<file path="config.mk">
export PLATFORM = asap7
export DESIGN_NAME = mem_wb_pipe_flat
export DESIGN_NICKNAME = d
export VERILOG_FILES = /design/src/rtl/mem_wb_pipe_pkg.sv /design/src/rtl/mem_wb_if.sv /design/src/rtl/dff.sv /design/src/rtl/mem_wb_pipe_load_ext.sv /design/src/rtl/mem_wb_pipe.sv /design/src/flat_wrapper.sv
export SDC_FILE = /design/constraint.sdc
export NUM_CORES = 1
export LEC_CHECK = 0
export BUFFER_PORTS_ARGS = -buffer_cell BUFx2_ASAP7_75t_R
export CAP_MARGIN = 20
export CORE_MARGIN = 2.5
export CORE_UTILIZATION = 63
export CORNER = WC
export CTS_BUF_LIST = BUFx4_ASAP7_75t_R BUFx8_ASAP7_75t_R
export DETAILED_ROUTE_END_ITERATION = 7
export GPL_TIMING_DRIVEN = 0
export PLACE_DENSITY = 0.95
export SLEW_MARGIN = 20
export SYNTH_ARGS = -nofsm -noshare
export SYNTH_HDL_FRONTEND = slang
export SYNTH_SLANG_ARGS = --single-unit
</file>
<file path="constraint.sdc">
# times in ps, capacitances in fF
create_clock -name clk -period 1040 [get_ports clk]
set_input_delay 52 -clock clk [delete_from_list [all_inputs] [get_ports clk]]
set_output_delay 52 -clock clk [all_outputs]
set_load 2 [all_outputs]
</file>
<file path="src/rtl/mem_wb_pipe_pkg.sv">
// Shared core definitions for the MEM->WB stage: load-size encodings and stage occupancy states.
package mem_wb_pipe_pkg;

  localparam int unsigned XLEN_DEFAULT = 32;

  typedef enum logic [1:0] {
    LS_BYTE  = 2'd0,
    LS_HALF  = 2'd1,
    LS_WORD  = 2'd2,
    LS_DWORD = 2'd3
  } ld_size_e;

  // Occupancy of the main/skid entry pair; (main empty, skid full) cannot occur.
  typedef enum logic [1:0] {
    StEmpty = 2'd0,
    StOne   = 2'd1,
    StFull  = 2'd2
  } occ_e;

endpackage

</file>
<file path="src/rtl/mem_wb_if.sv">
// MEM->WB stage channel: upstream MEM request fields plus the downstream writeback handshake.
interface mem_wb_if
  import mem_wb_pipe_pkg::*;
#(
  parameter int unsigned XLEN   = XLEN_DEFAULT,
  parameter int unsigned REG_AW = 5
);
  localparam int unsigned OffW = $clog2(XLEN / 8);

  logic              in_valid;
  logic              in_ready;
  logic              in_rd_we;
  logic [REG_AW-1:0] in_rd_waddr;
  logic [XLEN-1:0]   in_rd_data;
  logic              in_is_load;
  logic [1:0]        in_ld_size;
  logic              in_ld_uns;
  logic [OffW-1:0]   in_ld_off;
  logic [XLEN-1:0]   in_ld_word;

  logic              out_valid;
  logic              out_ready;
  logic              out_rd_we;
  logic [REG_AW-1:0] out_rd_waddr;
  logic [XLEN-1:0]   out_rd_data;

  // Environment around the stage: drives MEM requests and WB acceptance.
  modport master (
    output in_valid, in_rd_we, in_rd_waddr, in_rd_data, in_is_load, in_ld_size, in_ld_uns,
           in_ld_off, in_ld_word, out_ready,
    input  in_ready, out_valid, out_rd_we, out_rd_waddr, out_rd_data
  );

  // The pipeline stage itself.
  modport slave (
    input  in_valid, in_rd_we, in_rd_waddr, in_rd_data, in_is_load, in_ld_size, in_ld_uns,
           in_ld_off, in_ld_word, out_ready,
    output in_ready, out_valid, out_rd_we, out_rd_waddr, out_rd_data
  );

endinterface

</file>
<file path="src/rtl/dff.sv">
// Enabled payload register with asynchronous active-low clear.
module dff #(
  parameter int unsigned Width = 1
) (
  input  logic             clk_i,
  input  logic             rst_ni,
  input  logic             en_i,
  input  logic [Width-1:0] d_i,
  output logic [Width-1:0] q_o
);

  always_ff @(posedge clk_i or negedge rst_ni) begin
    if (!rst_ni) begin
      q_o <= '0;
    end else if (en_i) begin
      q_o <= d_i;
    end
  end

endmodule

</file>
<file path="src/rtl/mem_wb_pipe_load_ext.sv">
// Load-data extraction: shift the addressed field down, truncate to size, sign/zero-extend.
module mem_wb_pipe_load_ext
  import mem_wb_pipe_pkg::*;
#(
  parameter int unsigned XLEN = XLEN_DEFAULT,
  parameter int unsigned OffW = $clog2(XLEN / 8)
) (
  input  logic [XLEN-1:0] ld_word_i,
  input  logic [OffW-1:0] ld_off_i,
  input  logic [1:0]      ld_size_i,
  input  logic            ld_uns_i,
  output logic [XLEN-1:0] data_o
);

  logic [XLEN-1:0] shifted;
  logic [XLEN-1:0] ext_b;
  logic [XLEN-1:0] ext_h;
  logic [XLEN-1:0] ext_w;
  logic            sign_b;
  logic            sign_h;

  assign shifted = ld_word_i >> {ld_off_i, 3'b000};
  assign sign_b  = !ld_uns_i && shifted[7];
  assign sign_h  = !ld_uns_i && shifted[15];
  assign ext_b   = {{(XLEN - 8){sign_b}}, shifted[7:0]};
  assign ext_h   = {{(XLEN - 16){sign_h}}, shifted[15:0]};

  if (XLEN > 32) begin : g_word_ext
    logic sign_w;
    assign sign_w = !ld_uns_i && shifted[31];
    assign ext_w  = {{(XLEN - 32){sign_w}}, shifted[31:0]};
  end else begin : g_word_full
    assign ext_w = shifted;
  end

  always_comb begin
    data_o = ext_w;
    unique case (ld_size_e'(ld_size_i))
      LS_BYTE:  data_o = ext_b;
      LS_HALF:  data_o = ext_h;
      LS_WORD:  data_o = ext_w;
      // A dword on a 32-bit core degenerates to a word.
      LS_DWORD: data_o = (XLEN > 32) ? shifted : ext_w;
    endcase
  end

endmodule

</file>
<file path="src/rtl/mem_wb_pipe.sv">
// MEM->WB pipeline stage: valid/ready with a 2-entry skid buffer, flush, x0 write guard, load extract.
module mem_wb_pipe
  import mem_wb_pipe_pkg::*;
#(
  parameter int unsigned XLEN       = XLEN_DEFAULT,
  parameter int unsigned REG_AW     = 5,
  parameter bit          ZERO_GUARD = 1'b1
) (
  input  logic      clk,
  input  logic      rst_n,
  input  logic      flush,
  mem_wb_if.slave   bus
);

  localparam int unsigned OffW = $clog2(XLEN / 8);
  localparam int unsigned PayW = 1 + REG_AW + XLEN;

  occ_e            state_q, state_d;
  logic            main_v;
  logic            accept;
  logic            retire;
  logic            main_en;
  logic            main_from_skid;
  logic            skid_en;
  logic            fmt_we;
  logic [XLEN-1:0] ld_data;
  logic [XLEN-1:0] fmt_data;
  logic [PayW-1:0] fmt_pay;
  logic [PayW-1:0] main_d;
  logic [PayW-1:0] main_q;
  logic [PayW-1:0] skid_q;

  mem_wb_pipe_load_ext #(
    .XLEN (XLEN),
    .OffW (OffW)
  ) u_load_ext (
    .ld_word_i (bus.in_ld_word),
    .ld_off_i  (bus.in_ld_off),
    .ld_size_i (bus.in_ld_size),
    .ld_uns_i  (bus.in_ld_uns),
    .data_o    (ld_data)
  );

  assign fmt_data = bus.in_is_load ? ld_data : bus.in_rd_data;
  assign fmt_we   = bus.in_rd_we && !(ZERO_GUARD && (bus.in_rd_waddr == '0));
  assign fmt_pay  = {fmt_we, bus.in_rd_waddr, fmt_data};

  assign main_v       = (state_q != StEmpty);
  assign bus.in_ready = (state_q != StFull);
  assign accept       = bus.in_valid && bus.in_ready;
  assign retire       = main_v && bus.out_ready;

  always_ff @(posedge clk or negedge rst_n) begin
    if (!rst_n) begin
      state_q <= StEmpty;
    end else begin
      state_q <= state_d;
    end
  end

  always_comb begin
    state_d        = state_q;
    main_en        = 1'b0;
    main_from_skid = 1'b0;
    skid_en        = 1'b0;
    if (flush) begin
      state_d = StEmpty;
    end else begin
      unique case (state_q)
        StEmpty: begin
          if (accept) begin
            state_d = StOne;
            main_en = 1'b1;
          end
        end
        StOne: begin
          if (retire && accept) begin
            main_en = 1'b1;
          end else if (retire) begin
            state_d = StEmpty;
          end else if (accept) begin
            state_d = StFull;
            skid_en = 1'b1;
          end
        end
        StFull: begin
          // in_ready is low here, so only a retire can happen; skid is promoted.
          if (retire) begin
            state_d        = StOne;
            main_en        = 1'b1;
            main_from_skid = 1'b1;
          end
        end
        default: state_d = StEmpty;
      endcase
    end
  end

  assign main_d = main_from_skid ? skid_q : fmt_pay;

  dff #(
    .Width (PayW)
  ) u_main_reg (
    .clk_i  (clk),
    .rst_ni (rst_n),
    .en_i   (main_en),
    .d_i    (main_d),
    .q_o    (main_q)
  );

  dff #(
    .Width (PayW)
  ) u_skid_reg (
    .clk_i  (clk),
    .rst_ni (rst_n),
    .en_i   (skid_en),
    .d_i    (fmt_pay),
    .q_o    (skid_q)
  );

  assign bus.out_valid    = main_v;
  assign bus.out_rd_we    = main_v && main_q[PayW-1];
  assign bus.out_rd_waddr = main_q[XLEN +: REG_AW];
  assign bus.out_rd_data  = main_q[XLEN-1:0];

endmodule
</file>
<file path="src/flat_wrapper.sv">
// flat-port wrapper written by rule: the top's interface ports become plain ports
module mem_wb_pipe_flat import mem_wb_pipe_pkg::*;
#(
  parameter int unsigned XLEN       = XLEN_DEFAULT,
  parameter int unsigned REG_AW     = 5,
  parameter bit          ZERO_GUARD = 1'b1
)
  (clk, rst_n, flush, bus_in_valid, bus_in_rd_we, bus_in_rd_waddr, bus_in_rd_data, bus_in_is_load, bus_in_ld_size, bus_in_ld_uns, bus_in_ld_off, bus_in_ld_word, bus_out_ready, bus_in_ready, bus_out_valid, bus_out_rd_we, bus_out_rd_waddr, bus_out_rd_data);
  mem_wb_if #(.XLEN(XLEN), .REG_AW(REG_AW)) bus_i ();
  input  logic clk;
  input  logic rst_n;
  input  logic flush;
  input wire logic [$bits(bus_i.in_valid)-1:0] bus_in_valid;
  input wire logic [$bits(bus_i.in_rd_we)-1:0] bus_in_rd_we;
  input wire logic [$bits(bus_i.in_rd_waddr)-1:0] bus_in_rd_waddr;
  input wire logic [$bits(bus_i.in_rd_data)-1:0] bus_in_rd_data;
  input wire logic [$bits(bus_i.in_is_load)-1:0] bus_in_is_load;
  input wire logic [$bits(bus_i.in_ld_size)-1:0] bus_in_ld_size;
  input wire logic [$bits(bus_i.in_ld_uns)-1:0] bus_in_ld_uns;
  input wire logic [$bits(bus_i.in_ld_off)-1:0] bus_in_ld_off;
  input wire logic [$bits(bus_i.in_ld_word)-1:0] bus_in_ld_word;
  input wire logic [$bits(bus_i.out_ready)-1:0] bus_out_ready;
  output wire logic [$bits(bus_i.in_ready)-1:0] bus_in_ready;
  output wire logic [$bits(bus_i.out_valid)-1:0] bus_out_valid;
  output wire logic [$bits(bus_i.out_rd_we)-1:0] bus_out_rd_we;
  output wire logic [$bits(bus_i.out_rd_waddr)-1:0] bus_out_rd_waddr;
  output wire logic [$bits(bus_i.out_rd_data)-1:0] bus_out_rd_data;
  assign bus_i.in_valid = bus_in_valid;
  assign bus_i.in_rd_we = bus_in_rd_we;
  assign bus_i.in_rd_waddr = bus_in_rd_waddr;
  assign bus_i.in_rd_data = bus_in_rd_data;
  assign bus_i.in_is_load = bus_in_is_load;
  assign bus_i.in_ld_size = bus_in_ld_size;
  assign bus_i.in_ld_uns = bus_in_ld_uns;
  assign bus_i.in_ld_off = bus_in_ld_off;
  assign bus_i.in_ld_word = bus_in_ld_word;
  assign bus_i.out_ready = bus_out_ready;
  assign bus_in_ready = bus_i.in_ready;
  assign bus_out_valid = bus_i.out_valid;
  assign bus_out_rd_we = bus_i.out_rd_we;
  assign bus_out_rd_waddr = bus_i.out_rd_waddr;
  assign bus_out_rd_data = bus_i.out_rd_data;
  mem_wb_pipe #(.XLEN(XLEN), .REG_AW(REG_AW), .ZERO_GUARD(ZERO_GUARD)) u_core (.clk(clk), .rst_n(rst_n), .flush(flush), .bus(bus_i));
endmodule
</file>
==> flow_summary_export.csv, run 1 <==
group,metric,value,unit
logic_synthesis,synth.avg_cell_area,0.1290,um2
finish,postLayoutCellArea,99.90,um2
power_and_ir_drop,pwr-share-comb,36.7,%
drt,route.m3.wl,995,um
global_routing,grt_max_degree,33,
timing,min_period,420.7,ps
drt,wl_per_cell,2.256,um
clock_tree,h-tree-depth,3,
floorplan,fp.dieW,16.47,um
finish,layout-drive-gt1-share,40.37,%
timing,fin_crit_sh,40.45,%
floorplan,rows,41,
global_routing,grt_pass1_wl,3267,um
placed_design,gp_congestion,0.6138,
worst_setup_path,cp.arrival,488,ps
logic_synthesis,ys_seq_area_share,35.70,%
drt,vias,6835,
power_and_ir_drop,p_per_area,2183,nW/um2
timing,tightest_slew,134.8,ps
logic_synthesis,ys_types,36,
timing,hold_viol_final,0,
drt,antenna_left,0,
logic_synthesis,yosysTopAreaCellShare,35.70,%
logic_synthesis,synth_seq_cells,78,
clock_tree,cts_root_buf,"BUFx4",
drt,dr.pass1.iters,4,
worst_setup_path,path_class,"flop to flop",
worst_setup_path,startpoint_type,"flop",
floorplan,die_y,16.47,um
hold_path,hold_path.class,"primary input to flop",
drt,drt_wl_total,2130,um
worst_setup_path,end_kind,"flop",
job,cap_violations,0,
drt,highest-signal-layer,"M5",
timing,rsz0062_at_grt,"false",
clock_tree,clockBufferDepth,2,
placed_design,portBuffers,117,
worst_setup_path,critical_path_required,1107,ps
logic_synthesis,synth_warnings,1,
power_and_ir_drop,p_leak,1011,nW
logic_synthesis,synth.most_common_cell,"INVx1",
logic_synthesis,synthesis.area,82.81,um2
power_and_ir_drop,p_clk_share,18.7,%
floorplan,start_util,65.66,%
placed_design,hpwl,1722,um
floorplan,boundaryPins,121,
timing,clock_skew,6.005,ps
power_and_ir_drop,p_sw,72.86,uW
drt,dr_wl_m4,349,um
finish,fillCellCount,586,
finish,antenna_cells,0,
drt,drc,0,
floorplan,dieArea,271.1,um2
placed_design,dpl_cell_area,97.77,um2
logic_synthesis,yosys.area.top_type,"DFFASRHQNx1",
finish,fin_nets,939,
timing,setup_viol,0,
floorplan,core_area,126.1,um2
clock_tree,cts_setup_buffers,0,
drt,vias_per_cell,7.240,
timing,fmax,2377,MHz
power_and_ir_drop,p_int,144.2,uW
global_routing,grt.total_usage,9.518,%
finish,syn_to_final_growth,20.63,%
timing,fin_tns_setup,0,ps
logic_synthesis,synth-main-ff-cell,"DFFASRHQNx1",
power_and_ir_drop,swShare,33.41,%
global_routing,grt-ovfl-total,0,
logic_synthesis,syn_inst,642,
clock_tree,insertion_delay,96,ps
drt,drtIter0Drc,221,
drt,wl_m2,631,um
clock_tree,cts_buffers,9,
logic_synthesis,netlist_top_cells_count,"INVx1, DFFASRHQNx1, BUFx2",
run_status,status,"finished clean",
clock_tree,clock_sinks,78,
logic_synthesis,async_reset_ff_share,100.0,%
power_and_ir_drop,p_seq_share,44.6,%
clock_tree,cts_tree,"done",
power_and_ir_drop,peakVddDrop,0.8481,mV
logic_synthesis,synthTopCellsByArea,"DFFASRHQNx1, AO21x1, BUFx2",
clock_tree,path_clk_slew,36,ps
worst_setup_path,path_max_fanout,10,
global_routing,grt_pass1_vias,6316,
timing,drv_slew,0,
timing,slew_headroom,57.88,%
-- sequential cells by signal, indices dropped and copies added, names as in the netlist --
signal and count:
u_core.u_main_reg.q_o 38, u_core.u_skid_reg.q_o 38, u_core.state_q 2
-- power by group through the flow --
stage	combinational (mW)	clock, mW	sequential [mW]
final	0.0801	0.0408	0.0973
after detailed placement	0.0794	0	0.0988
after CTS	0.0802	0.0405	0.0972
after floorplan	0.0591	0	0.0968
after global routing	0.0842	0.0427	0.0983
after global placement	0.0773	0	0.0982
-- through the flow --
step	instances	total power, mW	hold slack, ps	util (%)	setup WS, ps
after CTS	944	0.2179	7.654	79.20	622.6
after global placement	918	0.1755	83.65	76.99	629.2
after detailed placement	920	0.1782	74.66	77.52	625.2
after global routing	944	0.2252	4.992	79.20	610.0
final	944	0.2181	8.575	79.20	619.3
after floorplan	719	0.1560	23.75	-	645.2
-- metal layers --
layer	global-route usage (%)	up-vias
M7	0	-
M6	0	0
M5	4.448	0
M4	4.554	95
M3	18.43	607
M2	19.40	3617
M1	-	2516
-- repair_timing --
action,in CTS,in global routing
hold buffers,9,0
endpoints found under the hold margin,26,0
resized for setup,0,0
-- area by class of cell --
type	count	area [um2]	area share, %
clock inverters	4	0.2770	0.2773
flip-flops and latches	78	29.57	29.60
multi-input cells	386	41.51	41.55
well taps	82	2.391	2.393
tie cells	78	3.412	3.415
clock buffers	11	1.196	1.197
inverters	90	4.024	4.028
plain buffers	87	7.669	7.677
repair buffers	128	9.856	9.866
-- cell families (layout without fill, tap and decap cells) --
family                 after synthesis  in the layout  synth area share, %
AO/OA/AOI/OAI                      206            206                29.91
AND/OR/NAND/NOR                    180            180                20.21
buffers and inverters              177            320                14.12
flip-flops                          78             78                35.70
other                                1             78              0.05282
-- path summary, 6_finish.rpt --
check | start | to | slack [ps] | cells past startpoint
max | u_core.state_q[1] | u_core.u_skid_reg.q_o[7] | 619 | 8
min | bus_in_rd_we | u_core.u_skid_reg.q_o[37] | 9 | 3
max reg2reg | u_core.state_q[1] | u_core.u_skid_reg.q_o[7] | 619 | 8
min reg2reg | u_core.u_main_reg.q_o[30] | u_core.u_main_reg.q_o[30] | 83 | 1
max in group asynchronous | rst_n | u_core.u_skid_reg.q_o[32] | 960 | 3
min in group asynchronous | rst_n | u_core.u_skid_reg.q_o[4] | 11 | 3
-- placed cells by master (no fill, tap or decap), drive strengths merged --
cell       synthesis  routed
NOR2              10      10
OAI21             20      20
AO32               1       1
AOI211            15      15
OA21              27      27
AO21              49      49
AOI221             8       8
OR4               14      14
OA211             22      22
AND2              43      43
OR2               18      18
AND3               2       2
AOI22             17      17
DFFASRHQN         78      78
INV               90      94
OAI22              9       9
AOI21             29      29
OA31               1       1
NAND2             45      45
TIEHI              1      78
BUF               87     226
AO22               8       8
AND4               4       4
AND5              17      17
OR3               27      27
-- critical path, stage by stage, from the launching register on --
cell and delay [ps]:
DFFASRHQNx1 91, BUFx6f 38, NAND2x2 22, OR4x1 60, BUFx3 44, BUFx6f 40
BUFx6f 38, NAND2x1 21, OA21x2 36
No activity file was read; power rests on OpenSTA's default activity.
==> inputs of run 2 (changes only) <==
- ABC_AREA: not set -> 1
- CORE_UTILIZATION: 63 -> 58
- PLACE_DENSITY: 0.95 -> 0.94
- clock period: 1040 -> 420 ps (I/O delays scaled with it)
==> run 2 against run 1 <==
Sequential power grew to 3.1 times the previous value. Power rose to 3.2 times the previous value. Critical path type unchanged. Largest power group unchanged. Global-route usage shrank 0.45 points. Sequential share of layout area fell by 0.97 points. Synthesized area decreased by 3.0%. Worst hold slack got worse by 3.2 ps. Synthesized cell count is 0.47% lower. Routed wire length is 0.89% higher.
==> flow_summary_export.csv, run 2 <==
group,metric,value,unit
run_status,status,"finished clean",
worst_setup_path,r2r_cells,8,
drt,drt_wl_total,2149,um
finish,syn_to_final_growth,28.65,%
logic_synthesis,ys_seq_area_share,36.83,%
logic_synthesis,yosys.area.top_type,"DFFASRHQNx1",
placed_design,dpl_worst_slack,-45.67,ps
drt,vias_per_cell,6.673,
global_routing,grt-ovfl-total,0,
worst_setup_path,path_max_fanout,10,
worst_setup_path,r2r_slack,1,ps
global_routing,grt_max_degree,34,
timing,worst_slack,1.318,ps
timing,setup_viol,0,
power_and_ir_drop,p_per_area,6845,nW/um2
drt,wl_per_cell,2.140,um
logic_synthesis,synth_comb_area_leader,"compound AO/OA/AOI/OAI gates",
floorplan,start_util,60.42,%
worst_setup_path,path_class,"flop to flop",
clock_tree,cts_buffers,9,
placed_design,gp_congestion,0.5745,
finish,final_cell_mix,"BUFx2, DFFASRHQNx1, TIEHIx1",
finish,final_common_cell,"BUFx2",
logic_synthesis,netlist_top_cells_count,"DFFASRHQNx1, NOR2x1, AOI21x1",
logic_synthesis,synth_warnings,1,
placed_design,hpwl,1665,um
logic_synthesis,synthesis.area,80.29,um2
timing,min_period,418.7,ps
worst_setup_path,endpoint,"u_core.u_skid_reg.q_o[25]",
worst_setup_path,reg2reg_from,"u_core.state_q[1]",
worst_setup_path,end_kind,"flop",
timing,timing.hold.ws,5.412,ps
clock_tree,clockBufferDepth,2,
logic_synthesis,synth.most_common_cell,"DFFASRHQNx1",
logic_synthesis,async_reset_ff_share,100.0,%
floorplan,boundaryPins,121,
worst_setup_path,cp.arrival,486,ps
logic_synthesis,synth_seq_cells,78,
worst_setup_path,startpoint_type,"flop",
timing,fmax,2388,MHz
logic_synthesis,synthTopCellsByArea,"DFFASRHQNx1, AOI21x1, OAI21x1",
logic_synthesis,synth-simple-area-share,21.06,%
global_routing,grt_busiest_layer,"M3",
finish,layout-drive-gt1-share,39.35,%
floorplan,rows,42,
global_routing,m4_usage,4.763,%
floorplan,die_y,16.77,um
power_and_ir_drop,p_leak,1044,nW
worst_setup_path,critical_path_required,487,ps
clock_tree,path_clk_slew,35,ps
floorplan,core_area,132.9,um2
clock_tree,insertion_delay,96,ps
finish,fin_nets,996,
global_routing,grt_use_m3,18.43,%
logic_synthesis,yosysTopAreaCellShare,36.83,%
worst_setup_path,worstPathCellList,"BUFx3, BUFx2, AO21x1, AND3x2, BUFx6f, BUFx6f, NOR2x1, AO21x1",
logic_synthesis,synth-compound-area-share,31.00,%
logic_synthesis,synthAdderAreaFrac,0,%
logic_synthesis,synth.avg_cell_area,0.1257,um2
finish,antenna_cells,0,
clock_tree,clock_sinks,78,
placed_design,portBuffers,119,
drt,dr_wl_m4,339,um
timing,drv_slew,0,
drt,wl_m2,638,um
global_routing,grt_pass1_vias,6306,
power_and_ir_drop,total_power,707.1,uW
drt,drc,0,
drt,vias,6700,
worst_setup_path,slowest_stage,"DFFASRHQNx1",
worst_setup_path,crit_start,"u_core.state_q[1]",
drt,dr.pass1.iters,4,
timing,tightest_slew,128.9,ps
logic_synthesis,synth_xor_area_share,0,%
clock_tree,cts_root_buf,"BUFx4",
finish,reg_top3,"u_core.u_main_reg.q_o x38, u_core.u_skid_reg.q_o x38, u_core.state_q x2",
worst_setup_path,rr_endpoint,"u_core.u_skid_reg.q_o[25]",
logic_synthesis,syn_inst,639,
global_routing,grt.total_usage,9.063,%
drt,drtIter0Drc,100,
logic_synthesis,synth-main-ff-cell,"DFFASRHQNx1",
global_routing,grt_pass1_wl,3292,um
floorplan,dieArea,281.1,um2
timing,slew_headroom,59.72,%
global_routing,grt_util_m2,17.97,%
timing,clock_skew,6.309,ps
drt,antenna_left,0,
clock_tree,h-tree-depth,3,
timing,rsz0062_at_grt,"true",
clock_tree,cts_tree,"done",
floorplan,fp.dieW,16.77,um
power_and_ir_drop,peakVddDrop,3.254,mV
job,cap_violations,0,
timing,fin_crit_sh,99.69,%
logic_synthesis,ys_types,24,
drt,route.m3.wl,1070,um
timing,hold_viol_final,0,
hold_path,hold_path.class,"primary input to flop",
worst_setup_path,slowest_delay,104,ps
-- run 2: cell families after synthesis --
kind of cell / count (synthesis)
and+or+nand+nor: 191
buffers and inverters: 139
DFF: 78
other: 1
AOI/OAI and AO/OA: 230
-- run 2: how the worst min path moves through the flow --
stage                       start                        end  slack [ps]  cells after the start
2_1_floorplan               rst_n          u_core.state_q[0]          -7                      0
3_3_place_gp   bus_in_rd_waddr[1]  u_core.u_skid_reg.q_o[33]          64                      2
3_5_place_dp                rst_n  u_core.u_main_reg.q_o[32]          44                      1
4_1_cts        bus_in_ld_word[20]   u_core.u_skid_reg.q_o[4]         0.2                      5
5_1_grt        bus_in_rd_data[26]  u_core.u_main_reg.q_o[26]         0.5                      6
6_report       bus_in_ld_word[17]   u_core.u_skid_reg.q_o[1]           5                      5
-- run 2: critical path: cells and delay by family, from the launching register on --
kind,cells,cell delay (ps)
buf+inv,4,146
simple gates,2,60
flops,1,104
compound gates,2,74
-- run 2: final cells by class --
cell class,count,area [um2]
plain buffers,74,6.896
clock buffers,13,1.545
clock inverters,3,0.2041
fillers,581,29.58
inverters,65,2.960
multi-input cells,421,41.87
flip-flops and latches,78,29.57
well taps,84,2.449
tie cells,78,3.412
repair buffers,188,14.39
-- run 2: per-layer routing --
metal,up-vias,part of all wire (%)
M7,-,0
M6,0,0
M5,0,4.7
M4,88,16
M3,608,50
M2,3503,30
M1,2501,-
-- run 2: per-stage QoR --
| step | instances | TNS (ps) | instance area [um2] | utilization, % |
|---|---|---|---|---|
| 3_3_place_gp | 919 | -715.9 | 94.90 | 71.42 |
| 6_report | 1004 | 0 | 103.3 | 77.74 |
| 5_1_grt | 1004 | -49.03 | 103.3 | 77.74 |
| 4_1_cts | 994 | 0 | 101.7 | 76.54 |
| 3_5_place_dp | 921 | -1448 | 95.57 | 71.92 |
| 2_1_floorplan | 716 | 0 | 83.78 | - |
-- run 2: report_power, final --
part / internal [mW] / switching [mW]
clock: 0.0541 / 0.0589
sequential: 0.255 / 0.0429
combinational: 0.148 / 0.147
-- run 2: what timing repair did --
item | 4_1_cts | 5_1_grt
cloned | 0 | 1
resized for setup | 8 | 18
setup buffers | 7 | 7
hold buffers | 50 | 2
setup endpoints to repair | 70 | 63
endpoints found under the hold margin | 144 | 2
pin swaps | 3 | 3
==> inputs of run 3 (changes only) <==
- ABC_AREA: 1 -> not set
==> run 3 against run 2 <==
The flow now finishes with violations (setup timing). Die area rose by 2.2%. Sequential power fell by 19%. Clock-buffer cell count fell by 3. Sequential share of layout area fell by 0.13 points. Worst setup slack got worse by 3.5 ps. Global-route usage fell by 0.19 points. Core utilization fell by 2.5 points. Fmax fell by 0.83%. Clock power fell by 13%. Cell count fell by 0.70%. Routed wire length fell by 1.1%. Register-to-register slack got worse by 4 ps.
==> flow_summary_export.csv, run 3 (synthesized netlist as in run 1, its figures left out) <==
group,metric,value,unit
clock_tree,cts_root_buf,"BUFx4",
worst_setup_path,worstPathCellList,"BUFx6f, NAND2x2, OR4x1, BUFx6f, BUFx6f, BUFx12f, NAND2x1, OA21x2",
power_and_ir_drop,p_clk_share,18.2,%
drt,drc,0,
worst_setup_path,slowest_delay,101,ps
finish,multi_input_area,41.51,um2
placed_design,dpl_worst_slack,4.138,ps
power_and_ir_drop,p_seq_share,44.3,%
power_and_ir_drop,peakVddDrop,2.487,mV
worst_setup_path,path_class,"flop to flop",
timing,min_period,422.2,ps
drt,vias_per_cell,6.997,
floorplan,boundaryPins,121,
hold_path,hold_path.class,"primary input to flop",
drt,dr.pass1.iters,4,
floorplan,fp.dieW,16.95,um
clock_tree,path_clk_slew,35,ps
finish,final_cell_mix,"BUFx2, INVx1, DFFASRHQNx1, TIEHIx1, AO21x1",
timing,tightest_slew,175.2,ps
timing,fmax,2369,MHz
finish,reg_top3,"u_core.u_main_reg.q_o x38, u_core.u_skid_reg.q_o x38, u_core.state_q x2",
placed_design,hpwl,1664,um
clock_tree,cts_tree,"done",
timing,timing.hold.ws,5.886,ps
finish,fin_nets,987,
job,cap_violations,0,
timing,worst_slack,-2.206,ps
floorplan,die_y,16.95,um
drt,antenna_left,0,
placed_design,portBuffers,117,
power_and_ir_drop,p_leak,1067,nW
finish,final_common_cell,"BUFx2",
power_and_ir_drop,p_int,357.7,uW
floorplan,dieArea,287.3,um2
power_and_ir_drop,p_sw,183.1,uW
clock_tree,clockBufferDepth,2,
worst_setup_path,crit_top_cell,"BUFx6f",
power_and_ir_drop,p_per_area,5222,nW/um2
drt,drtIter0Drc,180,
clock_tree,h-tree-depth,3,
run_status,status,"finished, violations left",
worst_setup_path,cp.arrival,488,ps
clock_tree,insertion_delay,95,ps
timing,hold_viol_final,0,
timing,drv_slew,0,
timing,fin_crit_sh,100.5,%
worst_setup_path,path_buf_inv,4,
placed_design,gp_congestion,0.5948,
global_routing,grt_max_degree,30,
global_routing,grt_pass1_wl,3252,um
finish,syn_to_final_growth,25.32,%
global_routing,grt-ovfl-total,0,
power_and_ir_drop,swShare,33.79,%
drt,wl_per_cell,2.132,um
worst_setup_path,path_delay_family,"buffers and inverters",
power_and_ir_drop,pwr-share-comb,37.5,%
finish,fillCellCount,633,
global_routing,grt_pass1_vias,6312,
timing,setup_viol,2,
finish,layout-drive-gt1-share,43.58,%
finish,regArea,29.57,um2
worst_setup_path,path_max_fanout,10,
timing,fin_tns_setup,-2.222,ps
worst_setup_path,critical_path_required,486,ps
worst_setup_path,startpoint_type,"flop",
finish,antenna_cells,0,
worst_setup_path,slowest_stage,"DFFASRHQNx1",
clock_tree,clock_sinks,78,
floorplan,start_util,60.04,%
timing,slew_headroom,45.24,%
clock_tree,cts_buffers,9,
drt,drt_wl_total,2126,um
floorplan,core_area,137.9,um2
drt,vias,6976,
run_status,violations,"setup timing",
floorplan,rows,43,
global_routing,grt.total_usage,8.871,%
timing,clock_skew,6.267,ps
worst_setup_path,end_kind,"flop",
run 3: cell count changes in the layout (fill, tap and decap cells not counted), moves of 10 or more:
cell      before  now
OA211x2        0   22
OAI21x1       59   20
OR3x1          3   27
AOI211x1       5   15
NAND2x1       62   43
AOI21x1       69   29
INVx1         59   87
OR2x2          4   18
NOR2x1        77    9
OR4x1          2   14
AO21x1        62   48
AND5x1         0   17
AOI22x1        0   17
run 3: per-layer routing:
| metal | routed length, um | GRT usage [%] | up-vias |
|---|---|---|---|
| M4 | 335 | 3.831 | 91 |
| M1 | - | - | 2613 |
| M5 | 127 | 3.492 | 0 |
| M2 | 658 | 18.45 | 3641 |
| M3 | 1004 | 17.62 | 631 |
| M6 | 0 | 0 | 0 |
| M7 | 0 | 0 | - |
run 3: cell type report:
cell class                 instances  share of cell area, %
timing repair buffer             177                  12.90
multi-input combinational        386                  40.00
inverter                          90                  3.878
buffer                            86                  7.615
tap                               86                  2.416
sequential                        78                  28.49
clock inverter                     6                 0.4355
tie                               78                  3.287
clock buffer                      10                 0.9834
run 3: final timing paths:
path | slack, ps | depth (start not counted) | from | to
setup reg to reg | -2 | 8 | u_core.state_q[1] | u_core.u_skid_reg.q_o[2]
max in group asynchronous | 307 | 5 | rst_n | u_core.u_main_reg.q_o[10]
hold reg to reg | 82 | 1 | u_core.u_main_reg.q_o[25] | u_core.u_main_reg.q_o[25]
hold / removal | 6 | 4 | bus_in_rd_we | u_core.u_skid_reg.q_o[37]
setup / recovery | -2 | 8 | u_core.state_q[1] | u_core.u_skid_reg.q_o[2]
min in group asynchronous | 22 | 5 | rst_n | u_core.u_main_reg.q_o[1]
run 3: through the flow:
stage                     instances  total power [mW]  utilization, %  area, um2
after floorplan                 719            0.3849               -      86.18
after global placement          922            0.4334           70.49      97.22
after detailed placement        924            0.4381           70.93      97.83
after CTS                       990            0.5394           74.64      102.9
after global routing            997            0.5606           75.24      103.8
final                           997            0.5419           75.24      103.8
run 3: power by group through the flow:
stage	clock network, mW	registers, mW	logic, mW
6_report	0.0985	0.240	0.203
5_1_grt	0.104	0.242	0.214
4_1_cts	0.0987	0.240	0.201
3_5_place_dp	0	0.244	0.194
3_3_place_gp	0	0.243	0.190
2_1_floorplan	0	0.240	0.145
run 3: what timing repair did:
action	in CTS	in global routing
setup buffers	0	7
endpoints found under the hold margin	99	0
hold buffers	50	0
gates resized for setup	0	8
endpoints found under the setup margin	0	27
run 3: worst reg2reg max path: stages, from the launching register on:
cell and delay, ps:
DFFASRHQNx1 101, BUFx6f 39, NAND2x2 20, OR4x1 68, BUFx6f 38, BUFx6f 38
BUFx12f 34, NAND2x1 21, OA21x2 35
